$ cat src/rtl/roulette_n.sv
// roulette_n: one-hot ring position generator that spins at a programmable
// step period, then decelerates by stretching the period on every step
// before halting with a single-cycle done pulse.
// Optional feature: define ROULETTE_BOUNCE_EN to add the i_bounce input,
// which makes the position reflect at the ring ends instead of wrapping.
//
// state   | meaning
// S_IDLE  | halted, position held, waiting for start
// S_SPIN  | stepping at the period captured at start
// S_DECEL | stepping with the period roughly doubled after every step
module roulette_n #(
  parameter  int N           = 6,
  parameter  int DIV_W       = 24,
  parameter  int DECEL_STEPS = 4,
  localparam int IW          = $clog2(N)
) (
  input  logic             i_clk,
  input  logic             i_rst,
  input  logic             i_start,
  input  logic             i_stop,
  input  logic             i_dir,
`ifdef ROULETTE_BOUNCE_EN
  input  logic             i_bounce,
`endif
  input  logic [DIV_W-1:0] i_period,
  output logic [N-1:0]     o_pos,
  output logic [IW-1:0]    o_idx,
  output logic             o_busy,
  output logic             o_step,
  output logic             o_done
);

  typedef enum logic [1:0] {S_IDLE, S_SPIN, S_DECEL} state_t;

  state_t           r_state, w_state_nxt;
  logic [DIV_W-1:0] r_cnt, w_cnt_nxt;
  logic [DIV_W-1:0] r_cur_period, w_cur_nxt;
  logic [3:0]       r_dcnt, w_dcnt_nxt;
  logic [IW-1:0]    r_idx, w_idx_nxt, w_idx_step;
  logic [N-1:0]     r_pos;
  logic             r_step, w_step_nxt;
  logic             r_done, w_done_nxt;
  logic             w_move;
  logic             w_tick;
  logic [3:0]       w_dcnt_inc;
  logic [DIV_W-1:0] w_cur_slow;
  logic             w_at_top, w_at_bot;
`ifdef ROULETTE_BOUNCE_EN
  logic             r_dir, w_dir_nxt, w_dir_step;
`endif

  assign w_tick     = (r_cnt == r_cur_period);
  assign w_dcnt_inc = r_dcnt + 4'd1;
  // Once the top bit is set a further shift would lose it, so clamp to all-ones.
  assign w_cur_slow = r_cur_period[DIV_W-1] ? '1 : {r_cur_period[DIV_W-2:0], 1'b1};
  assign w_at_top   = (r_idx == IW'(N-1));
  assign w_at_bot   = (r_idx == '0);

  // Target index (and reflected direction) for the next step.
  always_comb begin
    w_idx_step = r_idx;
`ifdef ROULETTE_BOUNCE_EN
    w_dir_step = r_dir;
    if (i_bounce) begin
      if (!r_dir) begin
        if (w_at_top) begin
          w_dir_step = 1'b1;
          w_idx_step = r_idx - IW'(1);
        end else begin
          w_idx_step = r_idx + IW'(1);
        end
      end else begin
        if (w_at_bot) begin
          w_dir_step = 1'b0;
          w_idx_step = r_idx + IW'(1);
        end else begin
          w_idx_step = r_idx - IW'(1);
        end
      end
    end else
`endif
    begin
      if (!i_dir) w_idx_step = w_at_top ? '0 : r_idx + IW'(1);
      else        w_idx_step = w_at_bot ? IW'(N-1) : r_idx - IW'(1);
    end
  end

  // Next-state and datapath decisions.
  always_comb begin
    w_state_nxt = r_state;
    w_cnt_nxt   = r_cnt;
    w_cur_nxt   = r_cur_period;
    w_dcnt_nxt  = r_dcnt;
    w_idx_nxt   = r_idx;
    w_step_nxt  = 1'b0;
    w_done_nxt  = 1'b0;
    w_move      = 1'b0;
`ifdef ROULETTE_BOUNCE_EN
    w_dir_nxt   = r_dir;
`endif
    case (r_state)
      S_IDLE: begin
        if (i_start) begin
          w_state_nxt = S_SPIN;
          w_cur_nxt   = i_period;
          w_cnt_nxt   = '0;
`ifdef ROULETTE_BOUNCE_EN
          w_dir_nxt   = i_dir;
`endif
        end
      end
      S_SPIN: begin
        if (w_tick) begin
          w_cnt_nxt = '0;
          w_move    = 1'b1;
        end else begin
          w_cnt_nxt = r_cnt + DIV_W'(1);
        end
        // A step on this same cycle still belongs to SPIN.
        if (i_stop) begin
          w_state_nxt = S_DECEL;
          w_dcnt_nxt  = '0;
        end
      end
      S_DECEL: begin
        if (w_tick) begin
          w_cnt_nxt  = '0;
          w_move     = 1'b1;
          w_dcnt_nxt = w_dcnt_inc;
          w_cur_nxt  = w_cur_slow;
          if (w_dcnt_inc == 4'(DECEL_STEPS)) begin
            w_state_nxt = S_IDLE;
            w_done_nxt  = 1'b1;
          end
        end else begin
          w_cnt_nxt = r_cnt + DIV_W'(1);
        end
      end
      default: w_state_nxt = S_IDLE;
    endcase
    if (w_move) begin
      w_step_nxt = 1'b1;
      w_idx_nxt  = w_idx_step;
`ifdef ROULETTE_BOUNCE_EN
      w_dir_nxt  = w_dir_step;
`endif
    end
  end

  // State and datapath registers with synchronous reset.
  always_ff @(posedge i_clk) begin
    if (i_rst) begin
      r_state      <= S_IDLE;
      r_cnt        <= '0;
      r_cur_period <= '0;
      r_dcnt       <= '0;
      r_idx        <= '0;
      r_pos        <= N'(1);
      r_step       <= 1'b0;
      r_done       <= 1'b0;
`ifdef ROULETTE_BOUNCE_EN
      r_dir        <= 1'b0;
`endif
    end else begin
      r_state      <= w_state_nxt;
      r_cnt        <= w_cnt_nxt;
      r_cur_period <= w_cur_nxt;
      r_dcnt       <= w_dcnt_nxt;
      r_idx        <= w_idx_nxt;
      r_pos        <= N'(1) << w_idx_nxt;
      r_step       <= w_step_nxt;
      r_done       <= w_done_nxt;
`ifdef ROULETTE_BOUNCE_EN
      r_dir        <= w_dir_nxt;
`endif
    end
  end

  assign o_pos  = r_pos;
  assign o_idx  = r_idx;
  assign o_busy = (r_state != S_IDLE);
  assign o_step = r_step;
  assign o_done = r_done;

endmodule

$ cat config.mk
export PLATFORM = ihp-sg13g2
export DESIGN_NAME = roulette_n
export DESIGN_NICKNAME = d
export VERILOG_FILES = /design/src/rtl/roulette_n.sv
export SDC_FILE = /design/constraint.sdc
export NUM_CORES = 1
export LEC_CHECK = 0
export BUFFER_PORTS_ARGS = -buffer_cell sg13g2_buf_1
export CELL_PAD_IN_SITES_DETAIL_PLACEMENT = 1
export CELL_PAD_IN_SITES_GLOBAL_PLACEMENT = 1
export CORE_MARGIN = 24
export CORE_UTILIZATION = 48
export DETAILED_ROUTE_END_ITERATION = 12
export GPL_TIMING_DRIVEN = 1
export HOLD_SLACK_MARGIN = 0.1
export PLACE_DENSITY_LB_ADDON = 0.1
export REMOVE_ABC_BUFFERS = 1
export SETUP_SLACK_MARGIN = 0.2
export SLEW_MARGIN = 20
export SYNTH_ARGS = -nofsm -noshare
export SYNTH_HDL_FRONTEND = slang
export SYNTH_SLANG_ARGS = --single-unit
$ cat constraint.sdc
create_clock -name i_clk -period 1.9 [get_ports i_clk]
set_clock_uncertainty 0.2 [all_clocks]
set_input_delay 0.19 -clock i_clk [delete_from_list [all_inputs] [get_ports i_clk]]
set_output_delay 0.19 -clock i_clk [all_outputs]
set_load 0.01 [all_outputs]
==> impl_metrics.tcl, run 1 <==
set metrics [dict create \
    final_util_pct 64.1 \
    htreeDepth 4 \
    taps 0 \
    start_util_pct 50.2 \
    crit_cells 9 \
    period_minus_slack_ns 1.72 \
    crit_fanout 6 \
    violations "fanout limit" \
    die-area_um2 29100 \
    setup.worst_path.end "o_pos[1]$_SDFF_PP0_" \
    power_frac_comb_pct 13.4 \
    yosys-top-cells-count "nor2_1 (75), dfrbpq_1 (65), a21oi_1 (42), nor2b_1 (32), xnor2_1 (26)" \
    critPathLaunch "r_cnt[6]$_SDFFE_PP0P_" \
    clkSinkCount 65 \
    rsz0062_at_grt "true" \
    vias_per_cell 5.69 \
    dp.cells 559 \
    first_global_vias 3747 \
    drc 0 \
    yosysMostFrequentCell "nor2_1" \
    worst_ir_drop_vdd_mv 5.31 \
    drive_gt1_share_pct 11.6 \
    start_kind "register" \
    max_cap_viol_count 0 \
    drv_fanout 1 \
    path_clk_slew_ns 0.03 \
    ys_types 32 \
    syn_inst 451 \
    cts_tree "done" \
    r2r-end "o_pos[1]$_SDFF_PP0_" \
    p_switching_mw 0.694 \
    ios 41 \
    portBuffers 40 \
    p_leak_nw 306 \
    internal-power_mw 2.83 \
    fin_ws_ns 0.177 \
    p_total_mw 3.52 \
    grt_max_degree 17 \
    synth-main-ff-cell "dfrbpq_1" \
    maxSlewViolCount 0 \
    crit_chain "xnor2_1, nand4_1, nor4_2, buf_2, nand3_1, buf_2, buf_1, or3_1, a21oi_1" \
    hpwl_um 11300 \
    r2r_slack_ns 0.18 \
    place_ws_ns -0.0664 \
    grt_pass1_wl_um 24900 \
    yosysSeqAreaShare_pct 44.2 \
    finalWirelength_um 16100 \
    crit_buf_inv 3 \
    rr_worst_depth 9 \
    die-height_um 171 \
    antenna_found_initial 0 \
    synth.cell_area_um2 7210 \
    grt_usage_pct 7.61 \
    numCtsBuffers 17 \
    slowest_stage "dfrbpq_2" \
    yosys_warnings 1 \
    tns_ns 0 \
    fin_crit_sh_pct 90.7 \
    overflow 0 \
    finalHoldWorstSlack_ns 0.121 \
    yosys_register_bits 65 \
    synth_top_area_share_pct 44.2 \
    avgRoutedWirePerCell_um 25.3 \
    p_seq_share_pct 55.6 \
    crit_path_frequent_cell "buf_2" \
    hold_viol_final 0 \
    drtPass1Iterations 4 \
    route.vias.total 3622 \
    detail-route-antenna-nets 0 \
    crit_type "reg2reg" \
    stdcell_count 637 \
    place_area_um2 7810 \
    power.share.clock_pct 31.1 \
    synth_area_per_cell_um2 16.0 \
    place_congestion 0.518 \
    insertion_delay_ns 0.34 \
    design_area_um2 9200 \
    core_area_um2 14300 \
    clock_path_buffers 2 \
    die_w_um 171 \
    fmax_mhz 580 \
    slowest_delay_ns 0.21 \
    tightest_slew_ns 0.376 \
    reg2reg_from "r_cnt[6]$_SDFFE_PP0P_" \
    synth_top_cell_by_area "dfrbpq_1" \
    nets 653 \
    n_antenna_cell 0 \
    netSwitchingFraction_pct 19.7 \
    power_density_nw_per_um2 383 \
    crit_required_ns 1.91 \
    drt_iter0_drc 282 \
    rows 31 \
    root_buffer "buf_4" \
    cp.arrival_ns 1.74 \
    crit_path_end_kind "register" \
    finalSetupViolations 0 \
    status "finished with violations" \
    synth_area_leaders "dfrbpq_1 (44%), nor2_1 (7.6%), mux2_1 (5.8%)" \
    min_path_type "reg2reg" \
    slew_headroom_pct 85.0 \
    cp_top_family "simple AND/OR/NAND/NOR gates" \
    syn2layout_area_growth_pct 27.6 \
]
area by class of cell:
cell class	count	area, µm²
Clock inverter	15	81.6
Fill cell	972	5150
Multi-Input combinational cell	335	3550
Timing Repair Buffer	125	1410
Sequential cell	65	3210
Tie cell	65	472
Clock buffer	17	392
Inverter	15	81.6
how the worst min path moves through the flow:
| stage | cells past startpoint | from | endpoint |
|---|---|---|---|
| 2_1_floorplan | 1 | i_rst | o_idx[1]$_SDFF_PP0_ |
| 3_3_place_gp | 2 | r_dcnt[3]$_SDFFE_PP0P_ | r_dcnt[3]$_SDFFE_PP0P_ |
| 3_5_place_dp | 1 | r_state[1]$_SDFFE_PP0P_ | r_state[0]$_SDFFE_PP0P_ |
| 4_1_cts | 2 | r_cnt[22]$_SDFFE_PP0P_ | r_cnt[22]$_SDFFE_PP0P_ |
| 5_1_grt | 2 | r_cnt[22]$_SDFFE_PP0P_ | r_cnt[22]$_SDFFE_PP0P_ |
| 6_report | 1 | r_state[1]$_SDFFE_PP0P_ | r_state[0]$_SDFFE_PP0P_ |
sequential cells by signal, indices dropped and copies added, names as in the netlist:
signal,cells
o_step,1
r_dcnt,4
o_done,1
o_idx,3
r_cnt,24
r_cur_period,24
r_state,2
o_pos,6
kinds of logic after synthesis:
family	synth area share (%)
buffers and inverters	7.48
flip-flops	44.2
AO/OA/AOI/OAI	8.28
multiplexers	5.79
other	0.101
XOR/XNOR	8.86
AND/OR/NAND/NOR	25.3
placed cells by master, fill, tap and decap left out, types with 13 or more instances in the layout:
cell type and count:
nand4_1 18, dfrbpq_1 52, buf_1 77, nor2b_1 28, inv_1 30, a21oi_1 42
dlygate4sd3_1 29, mux2_1 23, xor2_1 18, nand3_1 13, tiehi 65, nor2_1 64
dfrbpq_2 13, nand2_1 20, buf_8 24, xnor2_1 26
repair_timing:
item | in CTS | in global routing
gates resized for setup | 17 | 47
hold endpoints to repair | 36 | 0
cloned | 0 | 0
pin swaps | 4 | 21
setup buffers | 4 | 13
hold buffers | 29 | 0
setup endpoints to repair | 38 | 54
worst reg2reg max path, stage delays in order (launching register included):
cell	delay (ns)
dfrbpq_2	0.21
xnor2_1	0.11
nand4_1	0.18
nor4_2	0.21
buf_2	0.15
nand3_1	0.13
buf_2	0.15
buf_1	0.08
or3_1	0.13
a21oi_1	0.06
power by group through the flow:
stage	sequential (mW)	combinational, mW	clock [mW]
after floorplan	1.96	0.238	0
after global placement	1.97	0.337	0
after detailed placement	1.97	0.348	0
after CTS	1.96	0.398	1.11
after global routing	1.96	0.514	1.18
final	1.96	0.472	1.09
routing by layer:
| metal | wire [µm] | vias to the layer above | GRT usage, % |
|---|---|---|---|
| Metal1 | - | 1862 | - |
| Metal2 | 9240 | 1665 | 21.1 |
| Metal3 | 6150 | 91 | 10.4 |
| Metal4 | 718 | 4 | 0.202 |
| Metal5 | 19 | - | 0 |
Note: power is estimated with default switching activity, not from simulation.
==> run 2: changes to the inputs <==
CORE_UTILIZATION = 42   (was 48)
==> impl_metrics.tcl, run 2 (synthesis results as in run 1) <==
set metrics [dict create \
    tightest_slew_ns 0.351 \
    avgRoutedWirePerCell_um 24.2 \
    fin_ws_ns 0.181 \
    nets 667 \
    syn2layout_area_growth_pct 27.1 \
    p_seq_share_pct 56.4 \
    cts_tree "done" \
    cp_top_family "simple AND/OR/NAND/NOR gates" \
    clkSinkCount 65 \
    detail-route-antenna-nets 0 \
    violations "fanout limit" \
    slew_headroom_pct 86.0 \
    htreeDepth 4 \
    tns_ns 0 \
    power.share.clock_pct 30.9 \
    grt_max_degree 17 \
    start_kind "register" \
    rows 34 \
    slowest_delay_ns 0.22 \
    crit_path_end_kind "register" \
    place_ws_ns 0.105 \
    crit_path_frequent_cell "buf_1" \
    grt_pass1_wl_um 24600 \
    min_path_type "reg2reg" \
    vias_per_cell 5.36 \
    rsz0062_at_grt "true" \
    root_buffer "buf_4" \
    p_switching_mw 0.674 \
    hpwl_um 11500 \
    p_total_mw 3.49 \
    drv_fanout 1 \
    regArea_um2 3220 \
    place_congestion 0.471 \
    dp.cells 555 \
    grt_usage_pct 6.83 \
    worst_ir_drop_vdd_mv 3.28 \
    max_cap_viol_count 0 \
    crit_required_ns 1.91 \
    core_area_um2 16800 \
    internal-power_mw 2.81 \
    drt_iter0_drc 153 \
    route.vias.total 3491 \
    insertion_delay_ns 0.34 \
    p_leak_nw 462 \
    slowest_stage "dfrbpq_1" \
    maxSlewViolCount 0 \
    n_antenna_cell 0 \
    antenna_found_initial 0 \
    cp.arrival_ns 1.73 \
    die_w_um 179 \
    finalSetupViolations 0 \
    numCtsBuffers 17 \
    stdcell_count 651 \
    fin_crit_sh_pct 90.5 \
    taps 0 \
    netSwitchingFraction_pct 19.3 \
    die-height_um 179 \
    die-area_um2 32000 \
    final_common_cell "buf_1" \
    crit_type "reg2reg" \
    crit_fanout 5 \
    first_global_vias 3694 \
    path_clk_slew_ns 0.03 \
    overflow 0 \
    clock_path_buffers 2 \
    period_minus_slack_ns 1.72 \
    finalWirelength_um 15700 \
    ios 41 \
    multiInputGateArea_um2 3530 \
    power_density_nw_per_um2 381 \
    drtPass1Iterations 5 \
    fmax_mhz 582 \
    drc 0 \
    start_util_pct 42.9 \
    power_frac_comb_pct 12.7 \
    portBuffers 40 \
    status "finished with violations" \
    crit_chain "xnor2_1, nand4_1, nor4_2, buf_1, buf_8, buf_1, nand3_1, or2_1, a21oi_1" \
    fill_cells 1173 \
    hold_viol_final 0 \
    crit_buf_inv 3 \
    drive_gt1_share_pct 11.7 \
    final_cell_mix "buf_1 (91), nor2_1 (70), tiehi (65)" \
]
==> run 2: cell types whose count changed in the layout (fill, tap and decap cells not counted), moves of 2 or more <==
cell and change:
a21oi_1 -4, a21oi_2 +4, buf_1 +14, buf_16 -2, buf_2 +7, buf_8 -4, dfrbpq_1 -8, dfrbpq_2 +8
nor2_1 +6, nor2_2 -6, nor2b_1 +3, nor2b_2 -3
==> run 2: worst paths after layout <==
kind | slack (ns) | startpoint | to | depth (start not counted)
max reg2reg | 0.18 | r_cur_period[18]$_SDFFE_PP0P_ | r_dcnt[0]$_SDFFE_PP0P_ | 9
min | 0.12 | r_cur_period[23]$_SDFFE_PP0P_ | r_cur_period[23]$_SDFFE_PP0P_ | 2
max | 0.18 | r_cur_period[18]$_SDFFE_PP0P_ | r_dcnt[0]$_SDFFE_PP0P_ | 9
min reg2reg | 0.12 | r_cur_period[23]$_SDFFE_PP0P_ | r_cur_period[23]$_SDFFE_PP0P_ | 2
==> run 2: repair_timing <==
| item | 4_1_cts | 5_1_grt |
|---|---|---|
| gates resized for setup | 10 | 39 |
| setup buffers | 7 | 28 |
| setup endpoints to repair | 44 | 55 |
| pin swaps | 7 | 26 |
| hold buffers | 29 | 0 |
| hold endpoints to repair | 38 | 0 |
==> run 2: area by class of cell <==
class	count	area share (%)
Timing Repair Buffer	139	15.0
Inverter	15	0.892
Clock inverter	15	0.892
Multi-Input combinational cell	335	38.6
Clock buffer	17	4.28
Tie cell	65	5.15
Sequential cell	65	35.2
==> run 2: routing by layer <==
layer   vias to the layer above  wire length (µm)  GRT usage (%)
Metal1                     1883                 -              -
Metal3                       40              6220           9.82
Metal5                        -                 0              0
Metal2                     1568              9260           18.5
Metal4                        0               251              0
==> run 2: stage by stage <==
stage	hold WS, ns	utilization (%)	cell area [µm²]
2_1_floorplan	0.0427	-	7210
3_3_place_gp	0.0982	46.4	7780
3_5_place_dp	0.121	46.4	7780
4_1_cts	0.131	52.6	8820
5_1_grt	0.152	54.6	9160
6_report	0.123	54.6	9160
==> run 2: power by group through the flow <==
stage / Combinational [mW] / Clock [mW] / Sequential, mW
2_1_floorplan: 0.238 / 0 / 1.96
3_3_place_gp: 0.338 / 0 / 1.98
3_5_place_dp: 0.344 / 0 / 1.98
4_1_cts: 0.400 / 1.11 / 1.96
5_1_grt: 0.488 / 1.17 / 1.97
6_report: 0.443 / 1.08 / 1.96
==> run 2: worst min-delay path: cells and delay by family, from the launching register on <==
kind             cells  cell delay, ns
flip-flops           1            0.20
AO/OA/AOI/OAI        1            0.05
AND/OR/NAND/NOR      1            0.03
==> run 3: changes to the inputs <==
ABC_AREA = 1   (was not set)
==> impl_metrics.tcl, run 3 <==
set metrics [dict create \
    drt_iter0_drc 197 \
    yosysSeqAreaShare_pct 47.2 \
    hold_viol_final 0 \
    status "finished with violations" \
    tns_ns 0 \
    power_frac_comb_pct 10.3 \
    place_congestion 0.496 \
    numCtsBuffers 17 \
    fin_crit_sh_pct 87.5 \
    die_w_um 175 \
    fmax_mhz 601 \
    internal-power_mw 2.73 \
    root_buffer "buf_4" \
    p_seq_share_pct 57.6 \
    syn_inst 469 \
    stdcell_count 666 \
    portBuffers 40 \
    synth_area_leaders "dfrbpq_1 (47%), a21oi_1 (13%), nand2_1 (6.5%)" \
    htreeDepth 4 \
    netSwitchingFraction_pct 19.6 \
    cts_tree "done" \
    die-area_um2 30500 \
    synth_top_cell_by_area "dfrbpq_1" \
    detail-route-antenna-nets 0 \
    first_global_vias 3604 \
    yosys_register_bits 65 \
    crit_type "reg2reg" \
    violations "fanout limit" \
    synth.cell_area_um2 6740 \
    route.vias.total 3528 \
    yosys_warnings 1 \
    metal2_length_um 8810 \
    start_kind "register" \
    cp.arrival_ns 1.67 \
    tightest_slew_ns 0.240 \
    final_cell_mix "a21oi_1 (91), buf_1 (83), inv_1 (73)" \
    maxSlewViolCount 0 \
    rows 32 \
    final_common_cell "a21oi_1" \
    max_cap_viol_count 0 \
    antenna_found_initial 0 \
    clock_path_buffers 2 \
    grt_max_degree 17 \
    hpwl_um 11500 \
    wl_metal3_um 6170 \
    power.share.clock_pct 32.1 \
    avgRoutedWirePerCell_um 22.9 \
    synth-main-ff-cell "dfrbpq_1" \
    period_minus_slack_ns 1.66 \
    yosysMostFrequentCell "a21oi_1" \
    synth_area_per_cell_um2 14.4 \
    nets 682 \
    min_path_type "in2reg" \
    path_clk_slew_ns 0.03 \
    drc 0 \
    syn2layout_area_growth_pct 31.2 \
    clkSinkCount 65 \
    p_switching_mw 0.665 \
    fill_cells 1064 \
    crit_path_end_kind "register" \
    rsz0062_at_grt "true" \
    finalSetupViolations 0 \
    start_util_pct 44.1 \
    finalWirelength_um 15300 \
    taps 0 \
    p_leak_nw 382 \
    ios 41 \
    core_area_um2 15300 \
    insertion_delay_ns 0.34 \
    n_antenna_cell 0 \
    dp.cells 586 \
    worst_ir_drop_vdd_mv 8.99 \
    die-height_um 175 \
    vias_per_cell 5.30 \
    drv_fanout 1 \
    ys_types 31 \
    slew_headroom_pct 90.4 \
    yosys-top-cells-count "a21oi_1 (93), dfrbpq_1 (65), nand2_1 (60), inv_1 (59), o21ai_1 (31)" \
    power_density_nw_per_um2 384 \
    wl_metal4_um 272 \
    overflow 0 \
    drive_gt1_share_pct 11.9 \
    drtPass1Iterations 4 \
    synth_top_area_share_pct 47.2 \
    crit_fanout 7 \
    grt_pass1_wl_um 23800 \
    crit_required_ns 1.91 \
    grt_usage_pct 6.83 \
]
run 3: path summary, 6_finish.rpt:
check | startpoint | end | slack [ns] | cells after the start
max | r_cnt[17]$_SDFFE_PP0P_ | r_cur_period[12]$_SDFFE_PP0P_ | 0.24 | 11
min | i_dir | o_pos[1]$_SDFF_PP0_ | 0.12 | 6
max reg2reg | r_cnt[17]$_SDFFE_PP0P_ | r_cur_period[12]$_SDFFE_PP0P_ | 0.24 | 11
min reg2reg | r_cnt[18]$_SDFFE_PP0P_ | r_cnt[18]$_SDFFE_PP0P_ | 0.13 | 2
run 3: cell type report:
type	count	area, µm²	area share (%)
tie cells	65	472	5.34
clock buffers	17	392	4.43
clock inverters	15	81.6	0.923
multi-input cells	321	3070	34.7
flip-flops and latches	65	3210	36.3
inverters	60	330	3.73
repair buffers	123	1290	14.6
run 3: power by group through the flow:
stage | logic [mW] | clock network (mW) | registers, mW
2_1_floorplan | 0.164 | 0 | 1.96
3_3_place_gp | 0.261 | 0 | 1.97
3_5_place_dp | 0.268 | 0 | 1.97
4_1_cts | 0.313 | 1.11 | 1.95
5_1_grt | 0.390 | 1.18 | 1.96
6_report | 0.350 | 1.09 | 1.96
run 3: cell families (layout without fill, tap and decap cells):
family,count (synthesis),count (layout),synth area share [%]
buf+inv,82,215,8.21
compound gates,130,130,17.8
xor+xnor,26,26,5.60
flops,65,65,47.2
other cells,1,65,0.108
simple gates,165,165,21.1
run 3: per-stage QoR:
step                util, %  hold slack [ns]  cell area [µm²]  power [mW]  worst slack, ns
floorplan                 -           0.0427             6980        2.12            0.363
global placement       49.6           0.0964             7570        2.23            0.167
detailed placement     49.6            0.109             7570        2.24           0.0588
CTS                    56.0            0.112             8560        3.38            0.205
global route           57.9            0.150             8840        3.53            0.135
finish                 57.9            0.118             8840        3.40            0.237
run 3: repair_timing:
item                       CTS  global route
setup endpoints to repair   39            58
hold buffers                29             0
setup buffers                3            16
hold endpoints to repair    42             0
gates cloned                 0             0
pin swaps                    1            22
gates resized for setup      6            35
run 3: critical path, cell delays in order, from the launching register on:
cell	delay, ns
dfrbpq_2	0.21
xnor2_1	0.12
nand2_2	0.07
nor3_2	0.13
nand2_2	0.09
nor3_2	0.15
nand2_2	0.08
nand2_2	0.13
buf_8	0.14
buf_1	0.09
o21ai_1	0.06
a21oi_1	0.07
run 3: layer usage:
layer | up-vias | global-route usage [%] | share of wire [%]
Metal2 | 1566 | 18.2 | 58
Metal3 | 54 | 10.0 | 40
Metal5 | - | 0 | 0
Metal4 | 0 | 0 | 1.8
Metal1 | 1908 | - | -
